### config.mk
export PLATFORM = asap7
export DESIGN_NAME = serial_subtractor_flat
export DESIGN_NICKNAME = d
export VERILOG_FILES = /design/src/rtl/serial_arith_pkg.sv /design/src/rtl/serial_subtractor_if.sv /design/src/rtl/full_subtractor.sv /design/src/rtl/serial_subtractor.sv /design/src/flat_wrapper.sv
export SDC_FILE = /design/constraint.sdc
export NUM_CORES = 1
export LEC_CHECK = 0
export BUFFER_PORTS_ARGS = -buffer_cell BUFx2_ASAP7_75t_R
export CORE_MARGIN = 1
export CORE_UTILIZATION = 25
export CORNER = TC
export CTS_CLUSTER_DIAMETER = 40
export CTS_CLUSTER_SIZE = 8
export DETAILED_ROUTE_END_ITERATION = 8
export PLACE_DENSITY = 0.48
export SKIP_CTS_REPAIR_TIMING = 1
export SYNTH_ARGS = -nofsm -noshare
export SYNTH_HDL_FRONTEND = slang
export SYNTH_SLANG_ARGS = --single-unit
### constraint.sdc
# times in ps, capacitances in fF
create_clock -name clk -period 710 [get_ports clk]
set_clock_uncertainty 5 [all_clocks]
set_input_delay 142 -clock clk [delete_from_list [all_inputs] [get_ports clk]]
set_output_delay 142 -clock clk [all_outputs]
set_load 1 [all_outputs]
### src/rtl/serial_arith_pkg.sv
// Shared types and limits for the bit-serial arithmetic blocks.
package serial_arith_pkg;

    localparam int MAX_WIDTH = 64;

    typedef enum logic [1:0] {
        IDLE = 2'd0,
        RUN  = 2'd1,
        DONE = 2'd2
    } state_e;

endpackage

### src/rtl/serial_subtractor_if.sv
// Operand/result handshake bundle for serial_subtractor.
interface serial_subtractor_if #(
    parameter int WIDTH = 32
);
    logic             in_valid;
    logic             in_ready;
    logic [WIDTH-1:0] a;
    logic [WIDTH-1:0] b;
    logic             bin;
    logic             out_valid;
    logic             out_ready;
    logic [WIDTH-1:0] d;
    logic             bout;

    modport master (
        output in_valid, a, b, bin, out_ready,
        input  in_ready, out_valid, d, bout
    );

    modport slave (
        input  in_valid, a, b, bin, out_ready,
        output in_ready, out_valid, d, bout
    );
endinterface

### src/rtl/full_subtractor.sv
// One-bit full subtractor: x - y - bi, giving difference and borrow-out.
module full_subtractor (
    input  logic x,
    input  logic y,
    input  logic bi,
    output logic diff,
    output logic bo
);
    assign diff = x ^ y ^ bi;
    assign bo   = (~x & y) | (~x & bi) | (y & bi);
endmodule

### src/rtl/serial_subtractor.sv
// Bit-serial subtractor, LSB first, one bit per cycle through a single full_subtractor.
module serial_subtractor
    import serial_arith_pkg::*;
#(
    parameter int WIDTH = 32
) (
    input  logic               clk,
    input  logic               rst,
    serial_subtractor_if.slave io_bus
);
    localparam int CW = (WIDTH > 1) ? $clog2(WIDTH) : 1;
    localparam logic [CW-1:0] CNT_LAST = CW'(WIDTH - 1);

    if (WIDTH < 1 || WIDTH > MAX_WIDTH) begin : g_bad_width
        $error("serial_subtractor: WIDTH out of range 1..64");
    end

    state_e           r_state;
    logic [WIDTH-1:0] r_a_sr;
    logic [WIDTH-1:0] r_b_sr;
    logic [WIDTH-1:0] r_d;
    logic [CW-1:0]    r_cnt;
    logic             r_borrow;
    logic             r_bout;
    logic             r_in_ready;
    logic             r_out_valid;

    logic             w_diff;
    logic             w_bo;
    logic [WIDTH-1:0] w_d_next;

    full_subtractor u_fs (
        .x    (r_a_sr[0]),
        .y    (r_b_sr[0]),
        .bi   (r_borrow),
        .diff (w_diff),
        .bo   (w_bo)
    );

    // Diff bits enter at the MSB so the result is LSB-aligned after WIDTH shifts.
    if (WIDTH == 1) begin : g_d_one
        assign w_d_next = w_diff;
    end else begin : g_d_wide
        assign w_d_next = {w_diff, r_d[WIDTH-1:1]};
    end

    // NOTE: all state uses non-blocking assignments so every register samples pre-edge values.
    always_ff @(posedge clk or posedge rst) begin
        if (rst) begin
            r_state     <= IDLE;
            r_a_sr      <= '0;
            r_b_sr      <= '0;
            r_d         <= '0;
            r_cnt       <= '0;
            r_borrow    <= 1'b0;
            r_bout      <= 1'b0;
            r_in_ready  <= 1'b1;
            r_out_valid <= 1'b0;
        end else begin
            case (r_state)
                IDLE: begin
                    if (io_bus.in_valid) begin
                        r_a_sr     <= io_bus.a;
                        r_b_sr     <= io_bus.b;
                        r_borrow   <= io_bus.bin;
                        r_cnt      <= '0;
                        r_in_ready <= 1'b0;
                        r_state    <= RUN;
                    end
                end
                RUN: begin
                    r_d      <= w_d_next;
                    r_a_sr   <= r_a_sr >> 1;
                    r_b_sr   <= r_b_sr >> 1;
                    r_borrow <= w_bo;
                    r_cnt    <= r_cnt + CW'(1);
                    if (r_cnt == CNT_LAST) begin
                        r_bout      <= w_bo;
                        r_out_valid <= 1'b1;
                        r_state     <= DONE;
                    end
                end
                DONE: begin
                    if (io_bus.out_ready) begin
                        r_out_valid <= 1'b0;
                        r_in_ready  <= 1'b1;
                        r_state     <= IDLE;
                    end
                end
                default: begin
                    r_out_valid <= 1'b0;
                    r_in_ready  <= 1'b1;
                    r_state     <= IDLE;
                end
            endcase
        end
    end

    assign io_bus.in_ready  = r_in_ready;
    assign io_bus.out_valid = r_out_valid;
    assign io_bus.d         = r_d;
    assign io_bus.bout      = r_bout;

    a_no_overlap: assert property (@(posedge clk) disable iff (rst)
        !(io_bus.out_valid && io_bus.in_ready));

    a_hold_stable: assert property (@(posedge clk) disable iff (rst)
        (io_bus.out_valid && !io_bus.out_ready) |=> ($stable(io_bus.d) && $stable(io_bus.bout)));

endmodule

### src/flat_wrapper.sv
// flat-port wrapper written by rule: the top's interface ports become plain ports
module serial_subtractor_flat import serial_arith_pkg::*;
#(
    parameter int WIDTH = 32
)
  (clk, rst, io_bus_in_valid, io_bus_a, io_bus_b, io_bus_bin, io_bus_out_ready, io_bus_in_ready, io_bus_out_valid, io_bus_d, io_bus_bout);
  serial_subtractor_if #(.WIDTH(WIDTH)) io_bus_i ();
  input  logic clk;
  input  logic rst;
  input wire logic [$bits(io_bus_i.in_valid)-1:0] io_bus_in_valid;
  input wire logic [$bits(io_bus_i.a)-1:0] io_bus_a;
  input wire logic [$bits(io_bus_i.b)-1:0] io_bus_b;
  input wire logic [$bits(io_bus_i.bin)-1:0] io_bus_bin;
  input wire logic [$bits(io_bus_i.out_ready)-1:0] io_bus_out_ready;
  output wire logic [$bits(io_bus_i.in_ready)-1:0] io_bus_in_ready;
  output wire logic [$bits(io_bus_i.out_valid)-1:0] io_bus_out_valid;
  output wire logic [$bits(io_bus_i.d)-1:0] io_bus_d;
  output wire logic [$bits(io_bus_i.bout)-1:0] io_bus_bout;
  assign io_bus_i.in_valid = io_bus_in_valid;
  assign io_bus_i.a = io_bus_a;
  assign io_bus_i.b = io_bus_b;
  assign io_bus_i.bin = io_bus_bin;
  assign io_bus_i.out_ready = io_bus_out_ready;
  assign io_bus_in_ready = io_bus_i.in_ready;
  assign io_bus_out_valid = io_bus_i.out_valid;
  assign io_bus_d = io_bus_i.d;
  assign io_bus_bout = io_bus_i.bout;
  serial_subtractor #(.WIDTH(WIDTH)) u_core (.clk(clk), .rst(rst), .io_bus(io_bus_i));
endmodule
==> metrics.cfg, run 1 <==
[run_status]
status=complete, no violations

[clock_tree]
clk_path_buf_depth=2
clkSinkCount=107
cts_tree=built
clk_pin_slew_worst_paths_ps=35
insertion_delay_ps=72
cts_buffers=9
cts-root-buf=BUFx4
cts_max_level=3

[routing]
wl_m3_um=802
wl_per_cell_um=2.06
wl_mm=1.78
route.m4.wl_um=118
num_vias=5628
via_per_inst=6.53
firstDrtPassIters=4
first_iter_violations=184
drc_errors=0
final_antenna_net_count=0
drt-m2-wl_um=793

[setup_path]
cp-end-kind=flop
reg2reg_to=u_core.r_b_sr[11]$_DFFE_PP0P_
required_ps=754
reg2reg_slack_ps=306
arrival_ps=448
regToRegStartpoint=u_core.r_state[0]$_DFFE_PP0P_
startpoint_type=flop
crit_end=u_core.r_b_sr[11]$_DFFE_PP0P_
crit_fanout=64
crit_type=flop to flop
cp-startpoint=u_core.r_state[0]$_DFFE_PP0P_
worstRegToRegCells=5

[power_and_ir_drop]
power.density_nw_per_um2=11400
leakage_nw=55.5
max-vdd-ir-drop_v=0.00349
power_w=0.00107

[logic_synthesis]
yosysUniqueCellTypes=23
synth-seq-cells=107
netlist_instances=548
synth.cell_area_sq_um=79.1
yosys_warnings=1
ys_seq_area_share_pct=51.3
synth.avg_cell_area_sq_um=0.144

[grt]
grt.total_usage_pct=5.50
grt_overflow_total=0
grt_max_degree=95
grt_pass1_wl_mm=2.73
grt_pass1_vias=5215

[cells_and_area]
drive_gt1_share_pct=32.1
syn_to_final_growth_pct=18.3
final_cell_mix=DFFASRHQNx1 (107), TIEHIx1 (107), INVx1 (104), BUFx2 (103), OR3x1 (95)
seqCellArea_sq_um=40.6
num_antenna_cells=0
fill_cells=1568
multi_input_area_sq_um=29.8
layout.nets=797

[flow_run]
max-cap-violations=0

[timing]
timing.final.crit_share_pct=56.8
report.final.slew_viol_count=0
min_period_ps=404
fin_setup_tns_ps=0
worst_slew_pin_slew_ps=229
hold_viol=0
finalSetupViolCount=0
rsz0062_at_grt=false
relSlewSlack_pct=28.4
clock.fmax_mhz=2480

[floorplanning]
ios=104
rows=65
die_area_sq_um=392
fp.coreArea_sq_um=311
die_width_um=19.8
die_h_um=19.8
start_util_pct=25.5

[hold_path]
hold_path.class=flop to flop

[place]
portBuffers=103
post-dp-hpwl_mm=1.11
routabilityCongestion=0.517

==> worst min-delay path by stage <==
stage | start | to | depth (start not counted)
finish | u_core.r_b_sr[5]$_DFFE_PP0P_ | u_core.r_b_sr[5]$_DFFE_PP0P_ | 1
global route | u_core.r_b_sr[5]$_DFFE_PP0P_ | u_core.r_b_sr[5]$_DFFE_PP0P_ | 1
CTS | u_core.r_b_sr[5]$_DFFE_PP0P_ | u_core.r_b_sr[5]$_DFFE_PP0P_ | 1
detailed placement | u_core.r_a_sr[24]$_DFFE_PP0P_ | u_core.r_a_sr[24]$_DFFE_PP0P_ | 1
global placement | u_core.r_b_sr[8]$_DFFE_PP0P_ | u_core.r_b_sr[8]$_DFFE_PP0P_ | 1
floorplan | u_core.r_a_sr[21]$_DFFE_PP0P_ | u_core.r_a_sr[21]$_DFFE_PP0P_ | 1
==> cell usage after synthesis (all sizes together) <==
| library cell | n | share of area [%] |
|---|---|---|
| OA211 | 63 | 9.3 |
| OR3 | 95 | 11 |
| AO21 | 6 | 0.66 |
| OR2 | 3 | 0.33 |
| OR4 | 2 | 0.26 |
| TIEHI | 1 | 0.055 |
| AND3 | 4 | 0.46 |
| AOI21 | 62 | 9.1 |
| INV | 107 | 6.0 |
| NAND2 | 4 | 0.44 |
| AND2 | 2 | 0.29 |
| DFFASRHQN | 107 | 51 |
| OA21 | 38 | 4.9 |
| FA | 1 | 0.26 |
| OAI21 | 5 | 0.74 |
| AO22 | 2 | 0.33 |
| BUF | 46 | 5.0 |
==> final cells by class <==
| type | instances | share of cell area (%) |
|---|---|---|
| tie | 107 | 5.00 |
| timing repair buffer | 108 | 8.61 |
| multi-input combinational | 287 | 31.8 |
| clock buffer | 9 | 0.981 |
| sequential | 107 | 43.3 |
| tap | 130 | 4.05 |
| inverter | 107 | 5.11 |
| clock inverter | 7 | 1.12 |
==> metrics by stage <==
stage | cells | util (%) | cell area (sq um) | setup WS (ps) | hold slack [ps]
floorplan | 654 | - | 83.7 | 155 | 50.1
global placement | 846 | 29.5 | 91.6 | 304 | 51.6
detailed placement | 846 | 29.5 | 91.6 | 304 | 52.2
CTS | 862 | 30.1 | 93.6 | 307 | 50.1
global route | 862 | 30.1 | 93.6 | 288 | 50.6
finish | 862 | 30.1 | 93.6 | 306 | 49.7
==> critical path, stage by stage (launching register included) <==
cell and delay (ps):
DFFASRHQNx1 64, BUFx3 75, INVx4 28, OA21x2 91, OA211x2 83, AOI21x1 15
==> per-layer routing <==
layer  part of all wire (%)  up-vias  GRT usage (%)
M7                        0        -              0
M1                        -     2086              -
M2                       45     3223           13.7
M4                      6.6       67           1.75
M6                        0        0              0
M3                       45      250           10.1
M5                      3.4        2           1.55
==> sequential cells by signal, summed over array words and instances, names as in the netlist <==
register	flops
u_core.io_bus.d	32
u_core.r_a_sr	32
u_core.r_b_sr	32
u_core.r_cnt	5
u_core.r_state	2
u_core.io_bus.bout	1
u_core.io_bus.in_ready	1
u_core.io_bus.out_valid	1
u_core.r_borrow	1
==> logic make-up (layout without fill, tap and decap cells) <==
group                    count (synthesis)  in the layout  share of synthesized area [%]
flip-flops                             107            107                           51.3
AO/OA/AOI/OAI                          176            176                           25.1
buffers and inverters                  153            231                           11.1
AND/OR/NAND/NOR                        110            110                           12.3
other                                    1            107                         0.0553
adder cells (fa/ha/maj)                  1              1                          0.258
==> power by group <==
part,internal (W),switching [W],total (W),leakage [nW]
registers,0.000316,0.0000545,0.000371,19.0
logic,0.000320,0.000275,0.000595,34.2
clock network,0.0000306,0.0000717,0.000102,2.17
total,0.000667,0.000401,0.00107,55.5
Power figures use the tool's default switching activity.
==> inputs of run 2 (changes only) <==
ABC_AREA = 1   (was not set)
PLACE_DENSITY = 0.49   (was 0.48)
clock period = 360 ps   (was 710 ps; I/O delays follow)
==> run 2 against run 1 <==
Against the previous run:
- synthesized cell count decreased by 1.1%
- worst hold slack got worse by 40 ps
- non-clock buffer count increased by 7
- clock power increased by 100%
- sequential share of layout area decreased by 1.0 points
- cell count increased by 1.5%
- via count decreased by 9.2%
- global-route usage decreased by 0.53 points
==> metrics.cfg, run 2 <==
[cells_and_area]
num_antenna_cells=0
final_cell_mix=DFFASRHQNx1 (107), TIEHIx1 (107), BUFx2 (103), NOR2x1 (97), AO21x1 (94)
final_cells=875
seqCellArea_sq_um=40.6
syn_to_final_growth_pct=20.7
multi_input_area_sq_um=33.4
drive_gt1_share_pct=19.5
layout.nets=810
fill_cells=1564

[setup_path]
cp-end-kind=flop
worstRegToRegCells=5
required_ps=408
crit_type=flop to flop
arrival_ps=334
crit_fanout=65
startpoint_type=flop

[timing]
timing.final.crit_share_pct=79.6
finalSetupViolCount=0
rsz0062_at_grt=false
min_period_ps=286
relSlewSlack_pct=53.8
worst_slew_pin_slew_ps=148
clock.fmax_mhz=3490
report.final.slew_viol_count=0
fin_setup_tns_ps=0
hold_viol=0

[hold_path]
hold_path.class=primary input to async pin

[power_and_ir_drop]
internal_power_w=0.000950
swShare_pct=40.4
leakage_nw=61.0
seqPwrFrac_pct=42.2
p_clk_share_pct=12.8
combPwrFrac_pct=45.0
power.density_nw_per_um2=16600
power_w=0.00159
max-vdd-ir-drop_v=0.00582
p_switching_w=0.000643

[routing]
wl_m3_um=683
first_iter_violations=174
via_per_inst=5.84
drt-m2-wl_um=636
num_vias=5113
wl_per_cell_um=1.76
route.m4.wl_um=130
wl_mm=1.54
drc_errors=0
firstDrtPassIters=4
final_antenna_net_count=0

[run_status]
status=complete, no violations

[place]
place_inst=859
portBuffers=103
post-dp-hpwl_mm=1.11
routabilityCongestion=0.522

[clock_tree]
cts_max_level=3
cts_buffers=9
clk_pin_slew_worst_paths_ps=33
clk_path_buf_depth=2
clkSinkCount=107
cts-root-buf=BUFx4
insertion_delay_ps=69
cts_tree=built

[floorplanning]
die_width_um=19.8
fp.coreArea_sq_um=312
start_util_pct=25.5
die_h_um=19.8
rows=65
ios=104
die_area_sq_um=393

[logic_synthesis]
yosysTopAreaCell=DFFASRHQNx1
yosysMostFrequentCell=DFFASRHQNx1
synth.cell_area_sq_um=79.4
synth_top_area_share_pct=51.1
ys_top_cells_by_count=DFFASRHQNx1 (107), NOR2x1 (97), AO21x1 (94)
netlist_instances=542
synth-seq-cells=107
ys_seq_area_share_pct=51.1
yosysUniqueCellTypes=24
synth.avg_cell_area_sq_um=0.146
async_flop_share_pct=100
yosys_warnings=1
ys.flop_type=DFFASRHQNx1
synth_area_leaders=DFFASRHQNx1 (51%), NOR2x1 (11%), AO21x1 (10%), OAI21x1 (9.6%), NAND2x1 (7.9%)

[flow_run]
max-cap-violations=0

[grt]
grt_pass1_wl_mm=2.45
grt_pass1_vias=4899
grt.total_usage_pct=4.98
grt_max_degree=66
grt_overflow_total=0

## run 2: cell count changes in the layout (fill, tap and decap cells not counted), sizes merged, moves of 2 or more
cell	before	now
AND2	2	4
OA21	38	4
OR4	2	0
NOR2	0	97
AND3	4	2
BUF	117	126
INV	113	51
OR2	3	0
AOI21	62	5
NAND2	4	73
OAI21	5	65
OA211	63	0
AO21	6	94
OR3	95	1
## run 2: area by class of cell
class,count,share of cell area [%]
tie,107,4.88
clock inverter,5,0.943
timing repair buffer,115,9.30
multi-input combinational,352,34.9
tap,130,3.96
inverter,48,2.31
clock buffer,11,1.38
sequential,107,42.3
## run 2: logic make-up after synthesis
family | Yosys count | share of synthesized area, %
flip-flops | 107 | 51.1
other | 1 | 0.0551
buffers and inverters | 82 | 6.74
AND/OR/NAND/NOR | 179 | 20.0
XOR/XNOR | 1 | 0.202
adder cells (fa/ha/maj) | 1 | 0.257
AO/OA/AOI/OAI | 171 | 21.7
## run 2: worst paths after layout
kind	from	endpoint	slack (ps)
max reg2reg	u_core.r_state[1]$_DFFE_PP0P_	u_core.r_b_sr[0]$_DFFE_PP0P_	74
max	u_core.r_state[1]$_DFFE_PP0P_	u_core.r_b_sr[0]$_DFFE_PP0P_	74
min reg2reg	u_core.io_bus.out_valid$_DFFE_PP0P_	u_core.io_bus.out_valid$_DFFE_PP0P_	52
min	rst	u_core.r_b_sr[16]$_DFFE_PP0P_	10
max in group asynchronous	rst	u_core.io_bus.d[1]$_DFFE_PP0P_	235
min in group clk	io_bus_a[31]	u_core.r_a_sr[31]$_DFFE_PP0P_	12
## run 2: critical path, stage by stage (launching register included)
cell and delay (ps):
DFFASRHQNx1 89, NAND2x2 32, BUFx6f 55, NAND2x1 25, OAI21x1 14, AO21x1 22
## run 2: stage by stage
step,util (%),instance area (sq um),hold slack [ps],setup WS [ps]
2_1_floorplan,-,84.0,51.0,78.3
3_3_place_gp,30.0,93.6,53.2,91.6
3_5_place_dp,30.0,93.6,54.1,86.8
4_1_cts,30.7,95.8,7.34,81.1
5_1_grt,30.7,95.8,4.71,64.9
6_report,30.7,95.8,9.71,73.5
## run 2: layer usage
layer	vias to the layer above	track usage [%]	share of wire [%]
M1	2012	-	-
M7	-	0	0
M5	2	2.18	5.7
M2	2828	11.6	41
M6	0	0	0
M4	83	2.12	8.5
M3	188	8.81	44
## run 2: power groups by stage
stage / clock network (W) / logic (W) / registers, W
6_report: 0.000204 / 0.000716 / 0.000673
5_1_grt: 0.000222 / 0.000766 / 0.000684
4_1_cts: 0.000211 / 0.000729 / 0.000675
3_5_place_dp: 0 / 0.000728 / 0.000684
3_3_place_gp: 0 / 0.000722 / 0.000686
2_1_floorplan: 0 / 0.000627 / 0.000671
==> inputs of run 3 (changes only) <==
PLACE_DENSITY = 0.48   (was 0.49)
clock period = 295 ps   (was 360 ps; I/O delays follow)
==> run 3 against run 2 <==
Against the previous run:
- combinational power grew 26%
- non-clock buffer count rose by 4
- register-to-register slack got worse by 58 ps
- sequential share of layout area decreased by 0.49 points
- count of clock-buffer cells in the layout shrank 1
- cell count grew 0.46%
- critical path depth unchanged
- final area is 1.2% higher
- critical path type unchanged
==> metrics.cfg, run 3 (same netlist as run 2, synthesis figures left out) <==
[clock_tree]
cts_buffers=9
cts_tree=built
insertion_delay_ps=71
clk_pin_slew_worst_paths_ps=33
cts-root-buf=BUFx4
clkSinkCount=107
clk_path_buf_depth=2
cts_max_level=3

[setup_path]
cpLargestDelayFamily=flip-flops
worstRegToRegCells=5
cp_num_buf_inv=1
arrival_ps=326
cp-end-kind=flop
crit_end=u_core.r_a_sr[28]$_DFFE_PP0P_
cp-startpoint=u_core.r_state[1]$_DFFE_PP0P_
regToRegStartpoint=u_core.r_state[1]$_DFFE_PP0P_
required_ps=342
reg2reg_to=u_core.r_a_sr[28]$_DFFE_PP0P_
crit_type=flop to flop
path_cells=NAND2x2 > BUFx10 > NAND2x1 > OAI21x1 > AO21x1
cp_slowest_cell=DFFASRHQNx1
cp_num_cells=5
crit_fanout=81
startpoint_type=flop
reg2reg_slack_ps=16
cp_slowest_stage_delay_ps=89

[routing]
final_antenna_net_count=0
firstDrtPassIters=3
num_vias=5155
first_iter_violations=99
drc_errors=0
wl_per_cell_um=1.74
via_per_inst=5.86
wl_mm=1.53

[floorplanning]
rows=65
fp.coreArea_sq_um=312
die_h_um=19.8
ios=104
die_area_sq_um=393
start_util_pct=25.5
die_width_um=19.8

[timing]
relSlewSlack_pct=57.7
hold_viol=0
worst_slew_pin_slew_ps=135
finalSetupViolCount=0
report.final.slew_viol_count=0
clock.fmax_mhz=3580
timing.final.crit_share_pct=94.7
fin_setup_tns_ps=0
min_period_ps=279
rsz0062_at_grt=false

[cells_and_area]
layout.nets=814
syn_to_final_growth_pct=22.1
final_cells=879
fill_cells=1543
num_antenna_cells=0
final_cell_mix=DFFASRHQNx1 (107), TIEHIx1 (107), BUFx2 (106), NOR2x1 (97), AO21x1 (94)
drive_gt1_share_pct=19.9

[power_and_ir_drop]
max-vdd-ir-drop_v=0.00586
power_w=0.00197
power.density_nw_per_um2=20300
leakage_nw=63.1

[place]
portBuffers=103
routabilityCongestion=0.511
post-dp-hpwl_mm=1.07
place_inst=860

[run_status]
status=complete, no violations

[flow_run]
max-cap-violations=0

[grt]
grt.total_usage_pct=4.87
grt_pass1_vias=4967
grt_overflow_total=0
grt_pass1_wl_mm=2.45
grt_max_degree=82

[hold_path]
hold_path.class=primary input to flop

run 3: power breakdown:
group          internal [W]  switching [W]  total (W)
combinational      0.000418       0.000484   0.000902
sequential         0.000664       0.000153   0.000817
clock             0.0000842       0.000163   0.000247
run 3: how the worst min path moves through the flow:
stage	from	to	slack [ps]	depth (start not counted)
floorplan	u_core.io_bus.out_valid$_DFFE_PP0P_	u_core.io_bus.out_valid$_DFFE_PP0P_	51	1
global placement	u_core.io_bus.out_valid$_DFFE_PP0P_	u_core.io_bus.out_valid$_DFFE_PP0P_	54	1
detailed placement	u_core.io_bus.out_valid$_DFFE_PP0P_	u_core.io_bus.out_valid$_DFFE_PP0P_	55	1
CTS	rst	u_core.r_a_sr[20]$_DFFE_PP0P_	-10	2
global route	io_bus_out_ready	u_core.r_state[1]$_DFFE_PP0P_	1	3
finish	io_bus_out_ready	u_core.r_state[1]$_DFFE_PP0P_	6	3
run 3: area by class of cell:
cell class | count | area [sq um] | area share [%]
clock buffer | 10 | 1.12 | 1.16
clock inverter | 6 | 1.28 | 1.32
inverter | 48 | 2.22 | 2.29
multi-input combinational | 352 | 33.4 | 34.5
sequential | 107 | 40.6 | 41.8
tap | 130 | 3.79 | 3.91
tie | 107 | 4.68 | 4.83
timing repair buffer | 119 | 9.86 | 10.2
run 3: through the flow:
stage | area [sq um] | setup WS, ps | hold slack (ps) | util (%)
floorplan | 84.0 | 26.3 | 51.0 | -
global placement | 94.3 | 38.9 | 54.1 | 30.3
detailed placement | 94.3 | 39.1 | 54.5 | 30.3
CTS | 96.7 | 31.4 | -10.4 | 31.0
global route | 96.9 | 8.01 | 1.22 | 31.1
finish | 96.9 | 15.7 | 5.61 | 31.1
run 3: tightest hold or removal path: cells and delay by family:
family        cells  cell delay (ps)
simple gates      2               25
buf+inv           1               15
run 3: metal layers:
layer	global-route usage [%]	wire length, um	share of wire [%]
M2	11.3	645	42
M3	9.02	705	46
M4	1.62	90	5.9
M5	2.05	87	5.7
M6	0	0	0
M7	0	0	0
